--- config.mk ---
export PLATFORM = asap7
export DESIGN_NAME = mem_port_arbiter
export DESIGN_NICKNAME = d
export VERILOG_FILES = /design/src/rtl/mem_port_arbiter.sv
export SDC_FILE = /design/constraint.sdc
export NUM_CORES = 1
export LEC_CHECK = 0
export BUFFER_PORTS_ARGS = -buffer_cell BUFx2_ASAP7_75t_R
export CAP_MARGIN = 25
export CELL_PAD_IN_SITES_DETAIL_PLACEMENT = 0
export CELL_PAD_IN_SITES_GLOBAL_PLACEMENT = 2
export CORE_AREA = 1 1 14.3 14.5
export CORNER = BC
export DETAILED_ROUTE_END_ITERATION = 10
export DIE_AREA = 0 0 15.3 15.5
export PLACE_DENSITY = 0.88
export SLEW_MARGIN = 20
export SYNTH_ARGS = -nofsm -noshare
export SYNTH_HDL_FRONTEND = slang
export SYNTH_SLANG_ARGS = --single-unit
--- constraint.sdc ---
# times in ps, capacitances in fF
create_clock -name clk -period 250 [get_ports clk]
set_input_delay 50 -clock clk [delete_from_list [all_inputs] [get_ports clk]]
set_output_delay 50 -clock clk [all_outputs]
set_load 5 [all_outputs]
--- src/rtl/mem_port_arbiter.sv ---
// Single-port memory arbiter between instruction fetch and data access.
// One transaction is in flight at a time. The grant is combinational in the request cycle.
module mem_port_arbiter #(
   parameter int unsigned MEM_LAT    = 2,
   parameter int unsigned STARVE_MAX = 4
) (
   input  logic        clk,
   input  logic        rst,
   input  logic        if_req,
   input  logic [31:0] if_addr,
   input  logic        if_kill,
   output logic        if_valid,
   output logic [31:0] if_rdata,
   input  logic        d_req,
   input  logic        d_we,
   input  logic [2:0]  d_funct3,
   input  logic [31:0] d_addr,
   input  logic [31:0] d_wdata,
   output logic        d_valid,
   output logic [31:0] d_rdata,
   output logic        mem_en,
   output logic        mem_we,
   output logic [2:0]  mem_funct3,
   output logic [31:0] mem_addr,
   output logic [31:0] mem_wdata,
   input  logic [31:0] mem_rdata,
   output logic        stall_if,
   output logic        stall_mem
);

   localparam logic [2:0] LAT  = 3'(MEM_LAT);
   localparam logic [2:0] SMAX = 3'(STARVE_MAX);

   typedef enum logic [1:0] {IDLE, BUSY_IF, BUSY_D} state_t;

   state_t     state_reg, state_next;
   logic [2:0] count_reg, count_next;
   logic [2:0] streak_reg, streak_next;
   logic       drop_reg, drop_next;

   logic       fetch_ok;
   logic       grant_d;
   logic       grant_if;
   logic       done;
   logic       if_done;
   logic       d_done;

   // Data normally wins; a fetch that has waited STARVE_MAX data grants gets the next turn.
   always_comb begin
      fetch_ok = if_req & ~if_kill;
      grant_d  = (state_reg == IDLE) & d_req & ~(fetch_ok & (streak_reg == SMAX));
      grant_if = (state_reg == IDLE) & fetch_ok & ~grant_d;
      done     = (state_reg != IDLE) & (count_reg == LAT);
      if_done  = done & (state_reg == BUSY_IF) & ~drop_reg & ~if_kill;
      d_done   = done & (state_reg == BUSY_D);
   end

   always_ff @(posedge clk or negedge rst) begin
      if (!rst) begin
         state_reg  <= IDLE;
         count_reg  <= 3'd0;
         streak_reg <= 3'd0;
         drop_reg   <= 1'b0;
      end else begin
         state_reg  <= state_next;
         count_reg  <= count_next;
         streak_reg <= streak_next;
         drop_reg   <= drop_next;
      end
   end

   always_comb begin
      state_next  = state_reg;
      count_next  = count_reg;
      streak_next = streak_reg;
      drop_next   = 1'b0;
      case (state_reg)
         IDLE: begin
            count_next = 3'd0;
            if (grant_d) begin
               state_next = BUSY_D;
               count_next = 3'd1;
            end else if (grant_if) begin
               state_next = BUSY_IF;
               count_next = 3'd1;
            end
         end
         BUSY_IF, BUSY_D: begin
            if (done) begin
               state_next = IDLE;
               count_next = 3'd0;
            end else begin
               count_next = count_reg + 3'd1;
            end
            // A kill during a fetch lets the memory finish but hides the result.
            drop_next = (state_reg == BUSY_IF) & ~done & (drop_reg | if_kill);
         end
         default: begin
            state_next = IDLE;
            count_next = 3'd0;
         end
      endcase

      if (grant_if || !if_req) begin
         streak_next = 3'd0;
      end else if (grant_d && (streak_reg != SMAX)) begin
         streak_next = streak_reg + 3'd1;
      end
   end

   always_comb begin
      mem_en     = 1'b0;
      mem_we     = 1'b0;
      mem_funct3 = 3'b000;
      mem_addr   = 32'h0;
      mem_wdata  = 32'h0;
      if_valid   = 1'b0;
      if_rdata   = 32'h0;
      d_valid    = 1'b0;
      d_rdata    = 32'h0;
      stall_if   = 1'b0;
      stall_mem  = 1'b0;
      if (rst) begin
         if (grant_d) begin
            mem_en     = 1'b1;
            mem_we     = d_we;
            mem_funct3 = d_funct3;
            mem_addr   = d_addr;
            mem_wdata  = d_wdata;
         end else if (grant_if) begin
            mem_en     = 1'b1;
            mem_funct3 = 3'b010;
            mem_addr   = if_addr;
         end
         if_valid  = if_done;
         if_rdata  = if_done ? mem_rdata : 32'h0;
         d_valid   = d_done;
         d_rdata   = d_done ? mem_rdata : 32'h0;
         stall_if  = if_req & ~if_done;
         stall_mem = d_req & ~d_done;
      end
   end

endmodule

==> flow_summary.yaml, run 1 <==
outcome:
  status: "complete, but fails checks"
  violations: "negative setup slack"
cts:
  clock_latency_ps: 36
  cts.hold.buffers_added: 0
  cts_tree: "done"
  cts_max_level: 1
  cts_buffers: 3
  cts_buffer_depth: 2
  clk_pin_slew_ps: 12
  cts-root-buf: "BUFx4"
  clock-sinks: 9
critical_path:
  critPathKind: "reg2out"
  r2r_cells: 6
  rr_endpoint: "streak_reg[2]$_DFFE_PN0P_"
  reg2reg_from: "state_reg[1]$_DFFE_PN0P_"
  worstPathArrival_ps: 216
  crit_end: "mem_funct3[1]"
  crit_start: "streak_reg[1]$_DFFE_PN0P_"
  worst_setup_path_end_kind: "primary output"
  r2r_slack_ps: 67
  cp-start-kind: "flip-flop"
  required_ps: 200
  critPathMaxFanout: 33
global_routing:
  grt_use_total_pct: 6.53
  overflow: 0
  grt_pass1_wl_um: 2010
  use_m2_pct: 11.4
  use_m3_pct: 12.2
  grt.m4_usage_pct: 5.03
  top_usage_layer: "M3"
  grt_pass1_vias: 3899
  grt_max_degree: 34
cells_and_area:
  drive_gt1_share_pct: 80.3
  area_growth_syn_to_layout_pct: 134
  n_fill_cell: 808
  multi_input_area_um2: 26.8
  fin_nets: 726
  post-route-util_pct: 39.5
  seqCellArea_um2: 3.41
  n_antenna_cell: 0
  stdcell_count: 686
synth:
  syn_area_um2: 29.5
  synth_top_area_cell: "AND2x2"
  syn_inst: 287
  synth_common_cells: "AND2x2 (83), AND3x1 (73), OA21x2 (38), AND2x4 (20), BUFx2 (14)"
  syn_area_per_cell_um2: 0.103
  synth_cell_type_count: 24
  ys.flop_type: "DFFASRHQNx1"
  yosys_warnings: 1
  ys_ff_latch: 9
  synthArstFlopShare_pct: 100
  yosysSeqAreaShare_pct: 11.6
  yosysMostFrequentCell: "AND2x2"
  netlist.area_leader.share_pct: 24.6
  synth_area_leaders: "AND2x2 (25%), AND3x1 (22%), OA21x2 (13%)"
floorplanning:
  io_pins: 274
  die-area_um2: 237
  fp.dieW_um: 15.3
  num_rows: 49
  fp.dieH_um: 15.5
  initial_utilization_pct: 16.9
  fp.coreArea_um2: 175
place:
  io_buffers: 273
  place_hpwl_um: 1080
  gp_congestion: 0.554
  dp.cells: 658
sta:
  fin_crit_sh_pct: 107
  fin_skew_ps: 1.84
  hold_violations: 0
  fmax_mhz: 3750
  slew_headroom_pct: 78.7
  setup_ws_ps: -16.5
  setup_viol: 132
  period_needed_ps: 266
  maxSlewViolCount: 0
  worst_slew_pin_slew_ps: 68.3
  rsz0062_at_grt: "true"
power:
  ir_worst_vdd_mv: 3.52
  p_leak_nw: 64.8
  p_per_area_nw_per_um2: 13700
route:
  routed_wl_um: 1470
  drc_errors: 0
  antenna_left: 0
  first_pass_iters: 4
  drt-m2-wl_um: 438
  vias_per_cell: 5.78
  via_count: 3964
  wl_per_cell_um: 2.14
  wl_m4_um: 236
  drt_iter0_markers: 48
  wl_m3_um: 671
min_path:
  hold_path.class: "in2async"
run:
  max_cap_violations: 0
==> per-layer routing <==
layer,part of all wire [%],vias up
M1,-,1560
M2,30,1941
M3,46,336
M4,16,127
M5,8.1,0
M6,0,0
M7,0,-
==> layout make-up <==
cell class                      count  share of cell area [%]
Timing Repair Buffer              317                    50.1
Inverter                           11                   0.717
Tap cell                           98                    4.13
Sequential cell                     9                    4.93
Multi-Input combinational cell    238                    38.8
Clock buffer                        4                   0.780
Tie cell                            9                   0.569
==> power by group <==
part           internal [mW]  switching (mW)
Combinational          0.435           0.355
Clock                 0.0553          0.0223
Sequential            0.0631          0.0158
==> repair_timing <==
item	in CTS	in global routing
setup buffers	6	7
gates resized for setup	293	199
cloned	7	4
pin swaps	9	94
setup endpoints to repair	134	136
==> critical path: stages, from the launching register on <==
cell         delay [ps]
DFFASRHQNx1          45
NAND2x1              13
OR4x1                30
BUFx10               20
AO32x1               30
AND2x2               15
BUFx6f               14
==> per-stage QoR <==
| stage | worst slack [ps] | TNS (ps) | instance area [µm²] | hold slack, ps | total power [mW] |
|---|---|---|---|---|---|
| floorplan | 26.0 | 0 | 29.9 | 33.1 | 0.504 |
| global placement | 5.31 | 0 | 52.4 | 53.2 | 0.662 |
| detailed placement | 4.05 | 0 | 52.4 | 53.4 | 0.665 |
| CTS | -15.1 | -1425 | 61.6 | 8.83 | 0.869 |
| global route | -20.7 | -2263 | 69.2 | 9.55 | 0.975 |
| finish | -16.5 | -1469 | 69.2 | 9.15 | 0.947 |
==> how the worst min path moves through the flow <==
stage / startpoint / to / slack [ps] / cells after the start
after floorplan: rst / count_reg[0]$_DFF_PN0_ / 33 / 0
after global placement: rst / count_reg[1]$_DFF_PN0_ / 53 / 1
after detailed placement: rst / count_reg[1]$_DFF_PN0_ / 53 / 1
after CTS: rst / count_reg[1]$_DFF_PN0_ / 9 / 1
after global routing: rst / count_reg[1]$_DFF_PN0_ / 10 / 1
final: rst / count_reg[1]$_DFF_PN0_ / 9 / 1
==> layout by cell type, fill, tap and decap left out <==
master	count
AO32x1	2
OR3x1	5
AND5x2	1
BUFx2	137
BUFx12	1
AND4x2	2
AND2x2	25
AO21x1	1
BUFx4f	20
OR3x2	1
OR5x1	1
AND3x1	72
OA21x2	38
AND2x4	78
AOI211x1	1
TIEHIx1	9
AOI21x1	1
BUFx3	22
BUFx4	3
OAI21x1	2
DFFASRHQNx1	9
BUFx6f	135
INVx2	1
OA211x2	1
AND3x4	1
AO33x2	1
BUFx12f	2
BUFx10	1
OR4x1	1
NAND2x1	2
INVx1	10
XOR2x2	2
==> cells by family (layout without fill, tap and decap cells) <==
logic type / count (synthesis) / count (layout) / synth area share, %
AOI/OAI and AO/OA: 47 / 47 / 16.9
xor gates and xnor gates: 2 / 2 / 1.09
buffers and inverters: 39 / 332 / 10.0
DFF: 9 / 9 / 11.6
other: 1 / 9 / 0.148
and+or+nand+nor: 189 / 189 / 60.3
No activity file was read; power rests on OpenSTA's default activity.
==> run 2, diff against run 1 <==
- PLACE_DENSITY: 0.88 -> 0.9
==> run 2 against run 1 <==
Compared with the run above:
- sequential power shrank 5.2%
- non-clock buffer count is the same
- critical path depth grew 1
- via count grew 1.4%
- total power shrank 2.5%
- final cell count is the same
- utilization shrank 0.067 points
- the run still ends with negative setup slack unresolved
- setup slack gained 6.5 ps
- clock-buffer cell count is the same
==> flow_summary.yaml, run 2 (same netlist as run 1, synthesis figures left out) <==
outcome:
  status: "complete, but fails checks"
  violations: "negative setup slack"
critical_path:
  slowest_stage: "DFFASRHQNx1"
  max_stage_delay_ps: 48
  required_ps: 200
  crit_start: "state_reg[1]$_DFFE_PN0P_"
  crit_end: "d_rdata[26]"
  worst-path-buf-inv: 5
  crit_top_cell: "BUFx6f"
  r2r_cells: 6
  worstPathArrival_ps: 210
  critical-path-top-delay-family: "buffers and inverters"
  r2r_slack_ps: 74
  worst_setup_path_end_kind: "primary output"
  cp.depth: 7
  rr_endpoint: "streak_reg[2]$_DFFE_PN0P_"
  cp_cell_sequence: "BUFx3 -> BUFx6f -> INVx4 -> AND4x2 -> BUFx6f -> AND2x4 -> BUFx6f"
  critPathMaxFanout: 8
  reg2reg_from: "state_reg[1]$_DFFE_PN0P_"
  critPathKind: "reg2out"
  cp-start-kind: "flip-flop"
route:
  routed_wl_um: 1480
  wl_per_cell_um: 2.16
  drt_iter0_markers: 71
  via_count: 4021
  first_pass_iters: 4
  antenna_left: 0
  drc_errors: 0
  vias_per_cell: 5.86
floorplanning:
  num_rows: 49
  io_pins: 274
  die-area_um2: 237
  fp.dieH_um: 15.5
  initial_utilization_pct: 16.9
  fp.dieW_um: 15.3
  fp.coreArea_um2: 175
place:
  io_buffers: 273
  place_area_um2: 52.3
  gp_congestion: 0.551
  place_hpwl_um: 1080
power:
  p_per_area_nw_per_um2: 13400
  p_leak_nw: 64.6
  ir_worst_vdd_mv: 2.75
  finalPower_mw: 0.923
global_routing:
  grt_pass1_vias: 4047
  grt_pass1_wl_um: 2090
  grt_use_total_pct: 6.83
  overflow: 0
  grt_max_degree: 41
sta:
  setup_ws_ps: -9.99
  hold_violations: 0
  setup_viol: 132
  worst_slew_pin_slew_ps: 81.6
  slew_headroom_pct: 74.5
  period_needed_ps: 260
  setup_tns_ps: -860
  fin_hold_ws_ps: 11.6
  fin_crit_sh_pct: 104
  fin_skew_ps: 1.14
  fmax_mhz: 3850
  rsz0062_at_grt: "true"
  maxSlewViolCount: 0
cts:
  cts_tree: "done"
  cts.hold.buffers_added: 0
  clk_pin_slew_ps: 11
  clock-sinks: 9
  cts-root-buf: "BUFx4"
  cts_max_level: 1
  cts_buffer_depth: 2
  cts_buffers: 3
  clock_latency_ps: 35
cells_and_area:
  drive_gt1_share_pct: 80.4
  finalInstanceArea_um2: 69.1
  layout_commonest_cell: "BUFx2"
  fin_nets: 726
  n_antenna_cell: 0
  final_cell_mix: "BUFx2 (146), BUFx6f (144), AND2x4 (88)"
  area_growth_syn_to_layout_pct: 134
min_path:
  hold_path.class: "in2async"
run:
  max_cap_violations: 0
-- run 2: changes by cell type in the layout (fill, tap and decap cells not counted), moves of 2 or more --
cell,before,now
BUFx12f,2,0
AND2x2,25,15
BUFx6f,135,144
AND2x4,78,88
BUFx4f,20,2
BUFx3,22,26
BUFx2,137,146
-- run 2: through the flow --
stage,cells,util [%],setup WS (ps)
after floorplan,295,-,26.0
after global placement,657,29.9,6.03
after detailed placement,657,29.9,4.33
after CTS,680,36.6,-9.61
after global routing,686,39.5,-16.0
final,686,39.5,-9.99
-- run 2: final cells by class --
class / count / area [µm²]
fillers: 778 / 106
clock buffers: 4 / 0.379
well taps: 98 / 2.86
flip-flops and latches: 9 / 3.41
multi-input cells: 238 / 27.4
inverters: 11 / 0.539
repair buffers: 317 / 34.1
tie cells: 9 / 0.394
-- run 2: report_power, final --
part           switching (mW)  internal [mW]  total (mW)
registers              0.0116         0.0631      0.0747
logic                   0.362          0.432       0.794
clock network          0.0209         0.0337      0.0546
total                   0.394          0.529       0.923
-- run 2: worst reg2reg max path, stage by stage, from the launching register on --
cell and delay, ps:
DFFASRHQNx1 47, BUFx3 19, AND4x2 34, BUFx6f 19, BUFx3 17, OAI21x1 7, AO33x2 31
-- run 2: what timing repair did --
item	4_1_cts	5_1_grt
gates cloned	9	1
setup endpoints to repair	134	135
setup buffers	10	5
gates resized for setup	367	119
pin swaps	24	56
-- run 2: worst min-delay path by stage --
stage,from,end,slack (ps),cells past startpoint
final,rst,drop_reg$_DFF_PN0_,12,1
after global routing,rst,drop_reg$_DFF_PN0_,12,1
after CTS,rst,drop_reg$_DFF_PN0_,12,1
after detailed placement,rst,drop_reg$_DFF_PN0_,55,1
after global placement,rst,drop_reg$_DFF_PN0_,55,1
after floorplan,rst,count_reg[0]$_DFF_PN0_,33,0
-- run 2: layer usage --
layer / vias up / wire (µm) / track usage, %
M7: - / 0 / 0
M3: 380 / 665 / 13.1
M2: 1947 / 452 / 12.4
M5: 0 / 107 / 3.30
M1: 1560 / - / -
M6: 0 / 0 / 0
M4: 134 / 258 / 4.90
==> run 3, diff against run 2 <==
- BUFFER_PORTS_ARGS: -buffer_cell BUFx2_ASAP7_75t_R -> -buffer_cell BUFx3_ASAP7_75t_R
- GPL_TIMING_DRIVEN: default -> 0
==> run 3 against run 2 <==
Compared with the run above:
- the flow still finishes with violations (negative setup slack)
- first-iteration DRC count shrank 5.6%
- combinational power grew 13%
- final cell count increased by 4.5%
- non-clock buffer count up 29
- hold slack lost 0.37 ps
- clock skew increased by 1.1 ps
- critical path depth stayed put
==> flow_summary.yaml, run 3 (same netlist as run 1, synthesis figures left out) <==
cts:
  clk_pin_slew_ps: 13
  cts_tree: "done"
  clock-sinks: 9
  cts_buffers: 3
  clock_latency_ps: 37
  cts_max_level: 1
  cts_buffer_depth: 2
  cts-root-buf: "BUFx4"
power:
  p_leak_nw: 74.5
  finalPower_mw: 1.05
  ir_worst_vdd_mv: 2.92
  p_per_area_nw_per_um2: 13800
place:
  gp_congestion: 0.566
  place_hpwl_um: 1170
  place_area_um2: 56.6
  io_buffers: 273
critical_path:
  cp-start-kind: "flip-flop"
  r2r_cells: 8
  crit_end: "mem_wdata[5]"
  crit_start: "state_reg[1]$_DFFE_PN0P_"
  critPathKind: "reg2out"
  r2r_slack_ps: 53
  worst_setup_path_end_kind: "primary output"
  rr_endpoint: "streak_reg[0]$_DFFE_PN0P_"
  worstPathArrival_ps: 223
  reg2reg_from: "state_reg[1]$_DFFE_PN0P_"
  required_ps: 200
  critPathMaxFanout: 7
cells_and_area:
  n_antenna_cell: 0
  drive_gt1_share_pct: 81.6
  fin_nets: 757
  seqCellArea_um2: 3.41
  multi_input_area_um2: 28.1
  final_cell_mix: "BUFx3 (170), BUFx6f (168), AND2x4 (92)"
  finalInstanceArea_um2: 76.4
  area_growth_syn_to_layout_pct: 159
  layout_commonest_cell: "BUFx3"
  n_fill_cell: 828
sta:
  fin_skew_ps: 2.25
  fmax_mhz: 3660
  period_needed_ps: 273
  setup_ws_ps: -22.9
  maxSlewViolCount: 0
  rsz0062_at_grt: "true"
  hold_violations: 0
  worst_slew_pin_slew_ps: 59.6
  fin_crit_sh_pct: 109
  slew_headroom_pct: 81.4
  setup_viol: 132
  setup_tns_ps: -2161
route:
  drt_iter0_markers: 67
  routed_wl_um: 1590
  wl_per_cell_um: 2.22
  first_pass_iters: 3
  drt-m2-wl_um: 493
  drc_errors: 0
  wl_m4_um: 265
  vias_per_cell: 5.89
  antenna_left: 0
  via_count: 4224
  wl_m3_um: 702
global_routing:
  grt_max_degree: 13
  grt_pass1_vias: 4126
  grt_pass1_wl_um: 2180
  grt_use_total_pct: 7.25
  overflow: 0
outcome:
  status: "complete, but fails checks"
  violations: "negative setup slack"
floorplanning:
  fp.dieH_um: 15.5
  io_pins: 274
  initial_utilization_pct: 16.9
  num_rows: 49
  fp.dieW_um: 15.3
  die-area_um2: 237
  fp.coreArea_um2: 175
run:
  max_cap_violations: 0
min_path:
  hold_path.class: "in2async"
==> run 3: cell count changes in the layout (fill, tap and decap cells not counted), sizes merged <==
cell | previous run | this run
BUF | 321 | 350
AND5 | 1 | 2
OAI21 | 2 | 3
==> run 3: worst min-delay path by stage <==
stage,startpoint,to,slack (ps)
2_1_floorplan,rst,count_reg[0]$_DFF_PN0_,33
4_1_cts,rst,count_reg[0]$_DFF_PN0_,10
3_3_place_gp,rst,count_reg[2]$_DFF_PN0_,55
3_5_place_dp,rst,count_reg[1]$_DFF_PN0_,54
6_report,rst,state_reg[0]$_DFFE_PN0P_,11
5_1_grt,rst,count_reg[1]$_DFF_PN0_,11
==> run 3: where the power goes <==
part	switching (mW)	leakage [nW]	total [mW]	internal (mW)
clock	0.0222	0.457	0.0775	0.0553
combinational	0.381	73.1	0.894	0.513
sequential	0.0160	0.964	0.0790	0.0630
==> run 3: what timing repair did <==
item	CTS	global route
gates resized for setup	359	73
hold buffers	0	0
endpoints found under the setup margin	132	135
pin swaps	100	69
setup buffers	20	15
cloned	13	2
==> run 3: metrics by stage <==
stage          hold slack (ps)  instances  setup slack [ps]  utilization [%]
3_5_place_dp              54.4        666            -0.999             32.3
5_1_grt                   11.5        717             -27.6             43.6
4_1_cts                   10.3        703             -19.2             41.2
6_report                  11.2        717             -22.9             43.6
2_1_floorplan             33.1        295              26.0                -
3_3_place_gp              54.6        666             -1.03             32.3
==> run 3: area by class of cell <==
cell class	instances	area share, %
buffer	27	4.89
multi-input combinational	240	36.8
sequential	9	4.47
timing repair buffer	319	48.2
tie	9	0.515
tap	98	3.74
inverter	11	0.706
clock buffer	4	0.706
==> run 3: metal layers <==
metal	GRT usage, %	share of wire, %
M4	5.44	17
M3	13.8	44
M2	12.6	31
M5	4.00	8.2
M7	0	0
M6	0	0
==> run 3: worst max-delay path, cell delays in order (launching register included) <==
cell and delay, ps:
DFFASRHQNx1 47, AND3x1 23, BUFx6f 14, OA21x2 17, OA21x2 29, BUFx6f 21, AND2x4 15, BUFx6f 13
